**src/rtl/regfile_write_arbiter_if.sv**
```systemverilog
// Handshake and write-port bundle between the writeback requesters, the arbiter and the register file.
interface regfile_write_arbiter_if #(
   parameter int ADDR_W = 5,
   parameter int DATA_W = 32
);
   logic              alu_valid_i;
   logic              alu_ready_o;
   logic [ADDR_W-1:0] alu_add_i;
   logic [DATA_W-1:0] alu_dat_i;
   logic              mem_valid_i;
   logic              mem_ready_o;
   logic [ADDR_W-1:0] mem_add_i;
   logic [DATA_W-1:0] mem_dat_i;
   logic [ADDR_W-1:0] w_add_o;
   logic [DATA_W-1:0] w_dat_o;
   logic              write_en_o;
   logic              init_done_o;

   modport slave (
      input  alu_valid_i, alu_add_i, alu_dat_i,
      input  mem_valid_i, mem_add_i, mem_dat_i,
      output alu_ready_o, mem_ready_o,
      output w_add_o, w_dat_o, write_en_o, init_done_o
   );

   modport master (
      output alu_valid_i, alu_add_i, alu_dat_i,
      output mem_valid_i, mem_add_i, mem_dat_i,
      input  alu_ready_o, mem_ready_o,
      input  w_add_o, w_dat_o, write_en_o, init_done_o
   );
endinterface

```
**src/rtl/regfile_write_arbiter.sv**
```systemverilog
// Single register-file write port: clears all writable registers after reset, then
// round-robins between ALU and load writebacks, each buffered in a one-entry slot.
//
//   state   | meaning
//   --------+-------------------------------------------------------------
//   ST_INIT | writing zero to registers 0..NUM_REGS-2, both ready low
//   ST_RUN  | accepting requests, arbitrating slots onto the write port
module regfile_write_arbiter #(
   parameter int ADDR_W   = 5,
   parameter int DATA_W   = 32,
   parameter int NUM_REGS = 32
) (
   input  logic                    clk_i,
   input  logic                    rst_n_i,
   regfile_write_arbiter_if.slave  bus
);
   typedef enum logic {ST_INIT, ST_RUN} state_t;

   localparam logic [ADDR_W-1:0] ZERO_REG = ADDR_W'(NUM_REGS - 1);
   localparam logic [ADDR_W-1:0] LAST_CLR = ADDR_W'(NUM_REGS - 2);

   state_t            r_state;
   logic [ADDR_W-1:0] r_cnt;
   logic              r_last_mem;
   logic              r_alu_full;
   logic [ADDR_W-1:0] r_alu_add;
   logic [DATA_W-1:0] r_alu_dat;
   logic              r_mem_full;
   logic [ADDR_W-1:0] r_mem_add;
   logic [DATA_W-1:0] r_mem_dat;
   logic [ADDR_W-1:0] r_w_add;
   logic [DATA_W-1:0] r_w_dat;
   logic              r_we;

   logic w_run;
   logic w_gnt_alu;
   logic w_gnt_mem;
   logic w_alu_ready;
   logic w_mem_ready;
   logic w_alu_take;
   logic w_mem_take;

   assign w_run       = (r_state == ST_RUN);
   // On a tie the requester that did not win last time is granted.
   assign w_gnt_alu   = r_alu_full && (!r_mem_full || r_last_mem);
   assign w_gnt_mem   = r_mem_full && (!r_alu_full || !r_last_mem);
   assign w_alu_ready = w_run && (!r_alu_full || w_gnt_alu);
   assign w_mem_ready = w_run && (!r_mem_full || w_gnt_mem);
   assign w_alu_take  = bus.alu_valid_i && w_alu_ready;
   assign w_mem_take  = bus.mem_valid_i && w_mem_ready;

   always_ff @(posedge clk_i or negedge rst_n_i) begin
      if (!rst_n_i) begin
         r_state    <= ST_INIT;
         r_cnt      <= '0;
         r_last_mem <= 1'b1;
         r_alu_full <= 1'b0;
         r_alu_add  <= '0;
         r_alu_dat  <= '0;
         r_mem_full <= 1'b0;
         r_mem_add  <= '0;
         r_mem_dat  <= '0;
         r_w_add    <= '0;
         r_w_dat    <= '0;
         r_we       <= 1'b0;
      end else if (r_state == ST_INIT) begin
         r_we    <= 1'b1;
         r_w_add <= r_cnt;
         r_w_dat <= '0;
         r_cnt   <= r_cnt + 1'b1;
         if (r_cnt == LAST_CLR) begin
            r_state <= ST_RUN;
         end
      end else begin
         // Writes to the hardwired-zero register are consumed but never reach the port.
         if (w_gnt_alu) begin
            r_we       <= (r_alu_add != ZERO_REG);
            r_last_mem <= 1'b0;
            if (r_alu_add != ZERO_REG) begin
               r_w_add <= r_alu_add;
               r_w_dat <= r_alu_dat;
            end
         end else if (w_gnt_mem) begin
            r_we       <= (r_mem_add != ZERO_REG);
            r_last_mem <= 1'b1;
            if (r_mem_add != ZERO_REG) begin
               r_w_add <= r_mem_add;
               r_w_dat <= r_mem_dat;
            end
         end else begin
            r_we <= 1'b0;
         end

         if (w_alu_take) begin
            r_alu_full <= 1'b1;
            r_alu_add  <= bus.alu_add_i;
            r_alu_dat  <= bus.alu_dat_i;
         end else if (w_gnt_alu) begin
            r_alu_full <= 1'b0;
         end

         if (w_mem_take) begin
            r_mem_full <= 1'b1;
            r_mem_add  <= bus.mem_add_i;
            r_mem_dat  <= bus.mem_dat_i;
         end else if (w_gnt_mem) begin
            r_mem_full <= 1'b0;
         end
      end
   end

   assign bus.alu_ready_o = w_alu_ready;
   assign bus.mem_ready_o = w_mem_ready;
   assign bus.w_add_o     = r_w_add;
   assign bus.w_dat_o     = r_w_dat;
   assign bus.write_en_o  = r_we;
   assign bus.init_done_o = w_run;
endmodule

```
**src/flat_wrapper.sv**
```systemverilog
// flat-port wrapper written by rule: the top's interface ports become plain ports
module regfile_write_arbiter_flat 
#(
   parameter int ADDR_W   = 5,
   parameter int DATA_W   = 32,
   parameter int NUM_REGS = 32
)
  (clk_i, rst_n_i, bus_alu_valid_i, bus_alu_add_i, bus_alu_dat_i, bus_mem_valid_i, bus_mem_add_i, bus_mem_dat_i, bus_alu_ready_o, bus_mem_ready_o, bus_w_add_o, bus_w_dat_o, bus_write_en_o, bus_init_done_o);
  regfile_write_arbiter_if #(.ADDR_W(ADDR_W), .DATA_W(DATA_W)) bus_i ();
  input  logic clk_i;
  input  logic rst_n_i;
  input wire logic [$bits(bus_i.alu_valid_i)-1:0] bus_alu_valid_i;
  input wire logic [$bits(bus_i.alu_add_i)-1:0] bus_alu_add_i;
  input wire logic [$bits(bus_i.alu_dat_i)-1:0] bus_alu_dat_i;
  input wire logic [$bits(bus_i.mem_valid_i)-1:0] bus_mem_valid_i;
  input wire logic [$bits(bus_i.mem_add_i)-1:0] bus_mem_add_i;
  input wire logic [$bits(bus_i.mem_dat_i)-1:0] bus_mem_dat_i;
  output wire logic [$bits(bus_i.alu_ready_o)-1:0] bus_alu_ready_o;
  output wire logic [$bits(bus_i.mem_ready_o)-1:0] bus_mem_ready_o;
  output wire logic [$bits(bus_i.w_add_o)-1:0] bus_w_add_o;
  output wire logic [$bits(bus_i.w_dat_o)-1:0] bus_w_dat_o;
  output wire logic [$bits(bus_i.write_en_o)-1:0] bus_write_en_o;
  output wire logic [$bits(bus_i.init_done_o)-1:0] bus_init_done_o;
  assign bus_i.alu_valid_i = bus_alu_valid_i;
  assign bus_i.alu_add_i = bus_alu_add_i;
  assign bus_i.alu_dat_i = bus_alu_dat_i;
  assign bus_i.mem_valid_i = bus_mem_valid_i;
  assign bus_i.mem_add_i = bus_mem_add_i;
  assign bus_i.mem_dat_i = bus_mem_dat_i;
  assign bus_alu_ready_o = bus_i.alu_ready_o;
  assign bus_mem_ready_o = bus_i.mem_ready_o;
  assign bus_w_add_o = bus_i.w_add_o;
  assign bus_w_dat_o = bus_i.w_dat_o;
  assign bus_write_en_o = bus_i.write_en_o;
  assign bus_init_done_o = bus_i.init_done_o;
  regfile_write_arbiter #(.ADDR_W(ADDR_W), .DATA_W(DATA_W), .NUM_REGS(NUM_REGS)) u_core (.clk_i(clk_i), .rst_n_i(rst_n_i), .bus(bus_i));
endmodule
```
**config.mk**
```make
export PLATFORM = ihp-sg13g2
export DESIGN_NAME = regfile_write_arbiter_flat
export DESIGN_NICKNAME = d
export VERILOG_FILES = /design/src/rtl/regfile_write_arbiter_if.sv /design/src/rtl/regfile_write_arbiter.sv /design/src/flat_wrapper.sv
export SDC_FILE = /design/constraint.sdc
export NUM_CORES = 1
export LEC_CHECK = 0
export BUFFER_PORTS_ARGS = -buffer_cell sg13g2_buf_4
export CAP_MARGIN = 5
export CORE_ASPECT_RATIO = 0.5
export CORE_UTILIZATION = 59
export DETAILED_ROUTE_END_ITERATION = 7
export PLACE_DENSITY = 0.88
export SLEW_MARGIN = 20
export SYNTH_ARGS = -nofsm -noshare
export SYNTH_HDL_FRONTEND = slang
export SYNTH_SLANG_ARGS = --single-unit
```
**constraint.sdc**
```tcl
create_clock -name clk_i -period 1.9 [get_ports clk_i]
set_input_delay 0.38 -clock clk_i [delete_from_list [all_inputs] [get_ports clk_i]]
set_output_delay 0.38 -clock clk_i [all_outputs]
set_load 0.02 [all_outputs]
```
==> results of run 1 <==
final timing paths:
path                       slack, ns         startpoint                     end  cells past startpoint
setup / recovery                0.24  u_core.r_mem_full  u_core.bus.w_dat_o[14]                      8
hold / removal                  0.21   bus_alu_add_i[2]     u_core.r_alu_add[2]                      2
setup reg to reg                0.24  u_core.r_mem_full  u_core.bus.w_dat_o[14]                      8
hold reg to reg                 0.29    u_core.r_cnt[0]         u_core.r_cnt[0]                      1
max in group asynchronous       1.12            rst_n_i    u_core.r_mem_dat[23]                      3
min in group asynchronous       0.23            rst_n_i  u_core.bus.w_dat_o[12]                      1
layer usage:
metal	wire (µm)	global-route usage	vias to the layer above	share of wire
Metal1	-	-	1899	-
Metal2	10700	0.256	1705	0.55
Metal3	8130	0.147	82	0.42
Metal4	517	0.00133	0	0.027
Metal5	0	0	-	0
cell usage in the layout, fill, tap and decap left out, types with 4 or more instances in the layout:
cell	n
inv_1	41
buf_16	16
mux2_1	118
xnor2_1	4
and2_1	4
nand2_1	5
o21ai_1	34
buf_1	52
buf_8	33
nand3_1	36
buf_4	119
dfrbpq_1	121
stage by stage:
stage               setup slack [ns]  utilization
detailed placement             0.369        0.729
finish                         0.236        0.828
global route                   0.134        0.828
global placement               0.400        0.729
floorplan                      0.729            -
CTS                            0.264        0.828
cells by family after synthesis:
family,count (synthesis),share of synthesized area
simple gates,58,0.0555
buf+inv,61,0.0490
compound gates,40,0.0393
flops,121,0.623
xor+xnor,5,0.00763
mux,118,0.225
state kept, by name (all words and copies together), names as in the netlist:
register and count:
u_core.r_alu_add 5, u_core.bus.w_add_o 5, u_core.r_mem_full 1, u_core.bus.write_en_o 1, u_core.bus.init_done_o 1, u_core.r_mem_dat 32
u_core.r_cnt 5, u_core.r_mem_add 5, u_core.r_last_mem 1, u_core.r_alu_dat 32, u_core.r_alu_full 1, u_core.bus.w_dat_o 32
power by group through the flow:
stage	Sequential (W)	Combinational, W	Clock (W)
finish	0.00468	0.00202	0.00349
global route	0.00475	0.00218	0.00363
global placement	0.00469	0.00194	0
floorplan	0.00481	0.00100	0
detailed placement	0.00470	0.00199	0
CTS	0.00469	0.00205	0.00349
synth_stat cells:
library cell,n,area (µm²)
nand3b_1,1,12.7
xnor2_1,4,58.1
nand3_1,36,327
mux2_1,118,2140
buf_1,10,72.6
a21oi_1,3,27.2
nand4_1,3,32.7
nand2b_1,1,9.07
buf_2,12,109
nor2_1,3,21.8
a21o_1,1,12.7
inv_1,34,185
a221oi_1,1,14.5
nor2b_1,3,27.2
buf_4,2,29.0
nand2_1,5,36.3
o21ai_1,34,308
and2_1,4,36.3
xor2_1,1,14.5
buf_8,3,70.8
nand2_2,1,10.9
dfrbpq_1,121,5930
nand2b_2,1,14.5
a22oi_1,1,10.8
critical path, cell delays in order (launching register included):
cell and delay, ns:
dfrbpq_1 0.24, nand2_2 0.11, and2_1 0.16, a221oi_1 0.22, buf_1 0.17, buf_1 0.20, buf_1 0.23, nand3_1 0.13
o21ai_1 0.06
area by class of cell:
type / count / area, µm²
flip-flops and latches: 121 / 5930
repair buffers: 173 / 2120
multi-input cells: 221 / 3120
fillers: 492 / 2670
clock buffers: 49 / 1500
inverters: 34 / 185
clock inverters: 7 / 38.1
==> results.md, run 1 <==
* Clk_skew at 0.00763 ns
* Die ar. at 26800 µm²
* H-tree Lvls at 5
* CTS clock-pin slew for the worst setup and hold paths at 0.02 ns
* Seq pwr share at 0.459
* DP HPWL at 13800 µm
* Sink Count at 121
* Fin nets at 678
* PostCTS Resize Cnt at 0
* Pin count of the biggest net entering global routing at 17
* Sw Share at 0.218
* Yosys synthesis warning count at 1
* Gr usage total at 0.0984
* Worst VDD drop at 8.97 mV
* Ports at 119
* Slew HR at 0.886
* Cts hold-fix bufs at 0
* Final setup fails at 0
* Area after DPL at 11400 µm²
* Antenna violations before repair at 0
* Clk buf depth at 3
* Crit Path Class: reg2reg
* Post-Layout Inst Area at 12900 µm²
* Max_cap viols at 0
* Die Wd at 215 µm
* Power Total at 0.0102 W
* Fin. max-slew vios at 0
* Nature of the critical path startpoint: flop
* 1st-iter DRT viols at 229
* Routed WL at 19400 µm
* Syn Area/Cell at 23.6 µm²
* Switching power at 0.00222 W
* GR Overflow Total at 0
* Initial Util at 0.611
* Final period util at 0.876
* First-pass DRT Iterations at 4
* Hold Fails Final Rpt at 0
* CTS tree: built
* Pleak at 307 nW
* Drt wl/cell at 32.0 µm
* Post-Syn Nets at 481
* Tap cells at 0
* Post-Route Setup TNS at 0 ns
* Netlist cell types at 24
* Antenna Nets Post-Route at 0
* Post-Syn Area at 9510 µm²
* Antenna diodes at 0
* Number of max-fanout violations in the final report at 1
* CP endpoint kind: flop
* Post-CTS Repair Setup Buffers at 0
* Clock latency on the worst-skew pair at 0.36 ns
* Status: finished, violations left
* Area Growth Syn to Fin at 35.6%
* Clock power frac at 0.342
* WP data required at 2.12 ns
* Via density per instance at 6.09
* Core ar. at 15600 µm²
* Vias in the first global route at 3995
* Hold Crit Class: in2reg
* Residual DRC count at 0
* # rows at 23
* Post-layout minimum cycle time at 1.66 ns
* Die Height at 125 µm
* Via count at 3686
* Measured slew at the worst slew-check pin at 0.285 ns
* First-pass GRT wire length at 29700 µm
* Post-Synthesis Cells at 403
* TritonCTS buffer count at 49
* Fraction of layout cells with a size suffix above 1 at 0.284
* Worst Path Max Fanout at 8
* Worst Path Arrival at 1.89 ns
* Port buffer count at 118
* Post-synthesis register bit count at 121
* GP Congestion at 0.488
* RSZ-0062 raised after global routing: false
* Internal power at 0.00798 W
* Post-route insts no fill at 605
* WHS at 0.209 ns
* PD cells at 791 nW/µm²
* Register area share after synthesis at 0.623
* Logic pwr share at 0.198
* DP Cell Count at 549
* Fmax at 601 MHz
* Root Driver: buf_8
* Failing checks: max-fanout violations
No activity file was read; power rests on OpenSTA's default activity.
==> run 2, diff against run 1 <==
--- a/config.mk
+++ b/config.mk
@@ -7,10 +7,10 @@
 export LEC_CHECK = 0
 export BUFFER_PORTS_ARGS = -buffer_cell sg13g2_buf_4
 export CAP_MARGIN = 5
-export CORE_ASPECT_RATIO = 0.5
-export CORE_UTILIZATION = 59
+export CORE_ASPECT_RATIO = 0.6
+export CORE_UTILIZATION = 49
 export DETAILED_ROUTE_END_ITERATION = 7
-export PLACE_DENSITY = 0.88
+export PLACE_DENSITY = 0.78
 export SLEW_MARGIN = 20
 export SYNTH_ARGS = -nofsm -noshare
 export SYNTH_HDL_FRONTEND = slang
==> constraint.sdc (replaced) <==
create_clock -name clk_i -period 1.4 [get_ports clk_i]
set_input_delay 0.28 -clock clk_i [delete_from_list [all_inputs] [get_ports clk_i]]
set_output_delay 0.28 -clock clk_i [all_outputs]
set_load 0.02 [all_outputs]
==> run 2 against run 1 <==
The run still ends with max-fanout violations unresolved; critical endpoint is now bus_init_done_o; via count shrank 2.7%; final area up 1.6%; sequential power increased by 36%.
==> results.md, run 2 (synthesis results as in run 1) <==
* Status: finished, violations left
* Failing checks: max-fanout violations
* Buf/Inv on CP at 3
* RSZ-0062 raised after global routing: false
* Via density per instance at 5.82
* CTS clock-pin slew for the worst setup and hold paths at 0.02 ns
* DP HPWL at 14400 µm
* Root Driver: buf_8
* Setup slack after layout at 0.0894 ns
* Drt wl/cell at 30.5 µm
* Hold Fails Final Rpt at 0
* Area Growth Syn to Fin at 37.7%
* Clock power frac at 0.340
* Pleak at 500 nW
* Post-route insts no fill at 617
* Port buffer count at 118
* Seq pwr share at 0.459
* Die Wd at 215 µm
* Worst Path Arrival at 1.03 ns
* Hold Crit Class: in2reg
* Via count at 3588
* Ports at 119
* Most frequent cells in the layout: 120 x dfrbpq_1, 119 x buf_4, 118 x mux2_1, 42 x buf_1, 41 x inv_1
* CP cell instances: buf_1, buf_2, buf_4
* Crit path max-delay family: buffers and inverters
* Pin count of the biggest net entering global routing at 17
* # rows at 28
* Measured slew at the worst slew-check pin at 0.238 ns
* Post-layout minimum cycle time at 1.31 ns
* Clk_skew at 0.00800 ns
* CTS tree: built
* PD cells at 1060 nW/µm²
* Antenna violations before repair at 0
* Clk buf depth at 3
* Final setup fails at 0
* Max_cap viols at 0
* Logic pwr share at 0.201
* Vias in the first global route at 4094
* Routed WL at 18800 µm
* Tap cells at 0
* 1st-iter DRT viols at 124
* WP data required at 1.12 ns
* Worst Path Max Fanout at 8
* CP endpoint kind: primary output
* Clock latency on the worst-skew pair at 0.36 ns
* Number of max-fanout violations in the final report at 1
* GP Congestion at 0.528
* Worst slack at placement at 0.101 ns
* Antenna Nets Post-Route at 0
* Sw Share at 0.215
* CP max-delay cell: dfrbpq_1
* Post-Route Setup TNS at 0 ns
* Die ar. at 30700 µm²
* Fin. max-slew vios at 0
* Antenna diodes at 0
* Most common cell after layout, fill and taps aside: dfrbpq_1
* Internal power at 0.0109 W
* Residual DRC count at 0
* Core ar. at 19000 µm²
* Worst VDD drop at 13.0 mV
* Final period util at 0.936
* Gr usage total at 0.0845
* Nature of the critical path startpoint: flop
* Slew HR at 0.905
* Die Height at 143 µm
* CP max stage delay at 0.25 ns
* DP Cell Count at 559
* H-tree Lvls at 5
* Cts hold-fix bufs at 0
* Fraction of layout cells with a size suffix above 1 at 0.316
* First-pass DRT Iterations at 4
* Switching power at 0.00298 W
* Fmax at 763 MHz
* GR Overflow Total at 0
* First-pass GRT wire length at 28900 µm
* TritonCTS buffer count at 49
* Crit Path Class: reg2out
* Sink Count at 121
* Initial Util at 0.500
* Fin nets at 690
-- run 2: cell types whose count changed in the layout (fill, tap and decap cells not counted), sizes merged --
cell	change
buf	+12
-- run 2: worst paths after layout --
check / endpoint / depth (start not counted) / slack [ns] / startpoint
min in group asynchronous: u_core.bus.w_dat_o[26] / 1 / 0.14 / rst_n_i
min: u_core.r_mem_dat[0] / 2 / 0.11 / bus_mem_dat_i[0]
max in group asynchronous: u_core.r_alu_dat[16] / 3 / 0.81 / rst_n_i
max: bus_init_done_o / 3 / 0.09 / u_core.bus.init_done_o
min reg2reg: u_core.r_cnt[4] / 1 / 0.29 / u_core.r_cnt[4]
max reg2reg: u_core.r_mem_dat[27] / 7 / 0.13 / u_core.r_mem_full
-- run 2: power groups by stage --
stage	clock network (W)	logic [W]	registers [W]
after detailed placement	0	0.00279	0.00641
after CTS	0.00474	0.00281	0.00638
after global placement	0	0.00274	0.00639
final	0.00472	0.00279	0.00637
after global routing	0.00496	0.00302	0.00647
after floorplan	0	0.00136	0.00653
-- run 2: area by class of cell --
| type | count | area [µm²] |
|---|---|---|
| multi-input cells | 221 | 3120 |
| fillers | 818 | 5910 |
| flip-flops and latches | 121 | 5930 |
| repair buffers | 185 | 2320 |
| inverters | 34 | 185 |
| clock buffers | 49 | 1500 |
| clock inverters | 7 | 38.1 |
-- run 2: timing repair --
action,CTS,global route
resized for setup,1,4
pin swaps,0,1
setup endpoints to repair,1,20
hold endpoints to repair,0,0
setup buffers,0,2
-- run 2: routing by layer --
metal | track usage | wire length (µm) | vias to the layer above
Metal2 | 0.195 | 9320 | 1639
Metal3 | 0.148 | 9380 | 31
Metal1 | - | - | 1918
Metal5 | 0 | 0 | -
Metal4 | 0 | 115 | 0
-- run 2: metrics by stage --
stage | util | power, W | hold slack [ns] | instance area (µm²)
final | 0.689 | 0.0139 | 0.108 | 13100
after global routing | 0.689 | 0.0144 | 0.0690 | 13100
after CTS | 0.688 | 0.0139 | 0.0939 | 13100
after detailed placement | 0.607 | 0.00919 | 0.279 | 11500
after global placement | 0.607 | 0.00914 | 0.274 | 11500
after floorplan | - | 0.00790 | 0.259 | 9510
==> run 3, diff against run 2 <==
--- a/config.mk
+++ b/config.mk
@@ -5,12 +5,13 @@
 export SDC_FILE = /design/constraint.sdc
 export NUM_CORES = 1
 export LEC_CHECK = 0
-export BUFFER_PORTS_ARGS = -buffer_cell sg13g2_buf_4
 export CAP_MARGIN = 5
 export CORE_ASPECT_RATIO = 0.6
-export CORE_UTILIZATION = 49
+export CORE_UTILIZATION = 55
 export DETAILED_ROUTE_END_ITERATION = 7
-export PLACE_DENSITY = 0.78
+export DONT_BUFFER_PORTS = 1
+export MAX_ROUTING_LAYER = Metal4
+export PLACE_DENSITY = 0.77
 export SLEW_MARGIN = 20
 export SYNTH_ARGS = -nofsm -noshare
 export SYNTH_HDL_FRONTEND = slang
==> run 3 against run 2 <==
The flow still finishes with violations (max-fanout violations); non-clock buffer count down 141; final area down 15%; clock power about the same; flip-flop and latch count unchanged; clock skew down 0.0017 ns; critical endpoint is now u_core.bus.w_dat_o[10]; highest routed layer unchanged.
==> results.md, run 3 (synthesis results as in run 1) <==
* Internal power at 0.0103 W
* Most frequent cells in the layout: 121 x dfrbpq_1, 118 x mux2_1, 41 x inv_1, 37 x buf_8, 36 x nand3_1
* Fmax at 761 MHz
* Post-Route Setup TNS at 0 ns
* Antenna Nets Post-Route at 0
* Worst Path Arrival at 1.54 ns
* Routed WL at 17300 µm
* Tap cells at 0
* Worst-case reg-to-reg path depth at 8
* WP data required at 1.62 ns
* Post-Layout Inst Area at 11200 µm²
* Gr usage total at 0.117
* Fin nets at 549
* Clock power frac at 0.360
* Root Driver: buf_8
* Max_cap viols at 0
* Crit path to: u_core.bus.w_dat_o[10]
* GR Overflow Total at 0
* Setup slack after layout at 0.0857 ns
* Initial Util at 0.571
* Logic pwr share at 0.127
* PostCTS Resize Cnt at 0
* PD cells at 1170 nW/µm²
* Buf/Inv on CP at 3
* Fin. max-slew vios at 0
* H-tree Lvls at 5
* Cell seen most often among critical-path stages: buf_8
* Via count at 3162
* Die ar. at 28000 µm²
* Final period util at 0.939
* Slew HR at 0.903
* Antenna diodes at 0
* CP max-delay cell: a221oi_1
* DP HPWL at 12200 µm
* Ports at 119
* CP cell instances: nand2_2, and2_1, a221oi_1, buf_8, buf_2, buf_8, nand3_1, o21ai_1
* Fraction of layout cells with a size suffix above 1 at 0.139
* Sw Share at 0.213
* Sink Count at 121
* Crit Path Class: reg2reg
* Die Wd at 205 µm
* GP Congestion at 0.646
* Residual DRC count at 0
* Hold Crit Class: in2async
* Via density per instance at 6.64
* Final Core Density at 0.672
* CTS tree: built
* Port buffer count at 0
* First-pass DRT Iterations at 4
* Pin count of the biggest net entering global routing at 122
* First-pass GRT wire length at 26500 µm
* Pleak at 445 nW
* Status: finished, violations left
* Storage cell area at 5930 µm²
* Area of the multi-input gates at 3120 µm²
* R2R Setup Slk at 0.09 ns
* Clock latency on the worst-skew pair at 0.36 ns
* # rows at 26
* Cts hold-fix bufs at 0
* TritonCTS buffer count at 49
* Critical path depth at 8
* Final setup fails at 0
* Drt wl/cell at 36.4 µm
* Core ar. at 16700 µm²
* Clk buf depth at 3
* Final-layout fill cell count at 711
* Crit path max-delay family: buffers and inverters
* Hold Fails Final Rpt at 0
* Most common cell after layout, fill and taps aside: dfrbpq_1
* Nature of the critical path startpoint: flop
* CP max stage delay at 0.23 ns
* Number of max-fanout violations in the final report at 1
* Launching point of the worst reg2reg path: u_core.r_last_mem
* CTS clock-pin slew for the worst setup and hold paths at 0.02 ns
* Worst VDD drop at 5.42 mV
* Area Growth Syn to Fin at 17.6%
* Worst slack at placement at 0.0549 ns
* 1st-iter DRT viols at 145
* Antenna violations before repair at 0
* Failing checks: max-fanout violations
* Measured slew at the worst slew-check pin at 0.243 ns
* Die Height at 137 µm
* Worst r2r dst: u_core.bus.w_dat_o[10]
* Seq pwr share at 0.513
* Switching power at 0.00279 W
* Post-CTS Repair Setup Buffers at 0
* Area after DPL at 9640 µm²
* Clk_skew at 0.00626 ns
* RSZ-0062 raised after global routing: false
* Post-layout minimum cycle time at 1.31 ns
* Worst Path Max Fanout at 8
* CP endpoint kind: flop
* Worst Setup SP: u_core.r_last_mem
* Vias in the first global route at 3470
==> run 3: cell types whose count changed in the layout (fill, tap and decap cells not counted), sizes merged <==
cell,before,now
buf,234,93
==> run 3: layout make-up <==
cell class | count | area share
clock buffer | 49 | 0.134
inverter | 34 | 0.0165
multi-input combinational | 221 | 0.279
clock inverter | 7 | 0.00341
timing repair buffer | 44 | 0.0371
sequential | 121 | 0.530
==> run 3: worst reg2reg max path: cells and delay by family, from the launching register on <==
kind	cells	stage delay (ns)
compound gates	2	0.29
buf+inv	3	0.40
flops	1	0.21
simple gates	3	0.27
==> run 3: power groups by stage <==
stage	clock, W	combinational (W)	sequential (W)
final	0.00472	0.00166	0.00671
after global routing	0.00494	0.00185	0.00683
after CTS	0.00474	0.00167	0.00675
after detailed placement	0	0.00164	0.00677
after global placement	0	0.00161	0.00675
after floorplan	0	0.00136	0.00653
==> run 3: worst min-delay path by stage <==
| stage | endpoint | cells after the start | from | slack (ns) |
|---|---|---|---|---|
| floorplan | u_core.r_cnt[0] | 1 | u_core.r_cnt[0] | 0.26 |
| global placement | u_core.r_cnt[0] | 1 | u_core.r_cnt[0] | 0.27 |
| detailed placement | u_core.r_cnt[0] | 1 | u_core.r_cnt[0] | 0.28 |
| CTS | u_core.r_alu_dat[31] | 1 | bus_alu_dat_i[31] | 0.03 |
| global route | u_core.r_mem_dat[3] | 1 | bus_mem_dat_i[3] | 0.02 |
| finish | u_core.r_cnt[1] | 0 | rst_n_i | 0.04 |
==> run 3: stage by stage <==
stage	instances	power (W)	hold slack, ns
floorplan	403	0.00790	0.259
global placement	420	0.00835	0.273
detailed placement	420	0.00841	0.278
CTS	476	0.0132	0.0274
global route	476	0.0136	0.0183
finish	476	0.0131	0.0353
==> run 3: per-layer routing <==
metal   wire length [µm]  share of wire  GRT usage
Metal3              8380           0.48      0.144
Metal2              8830           0.51      0.198
Metal4               111         0.0064          0
Metal5                 0              0          -
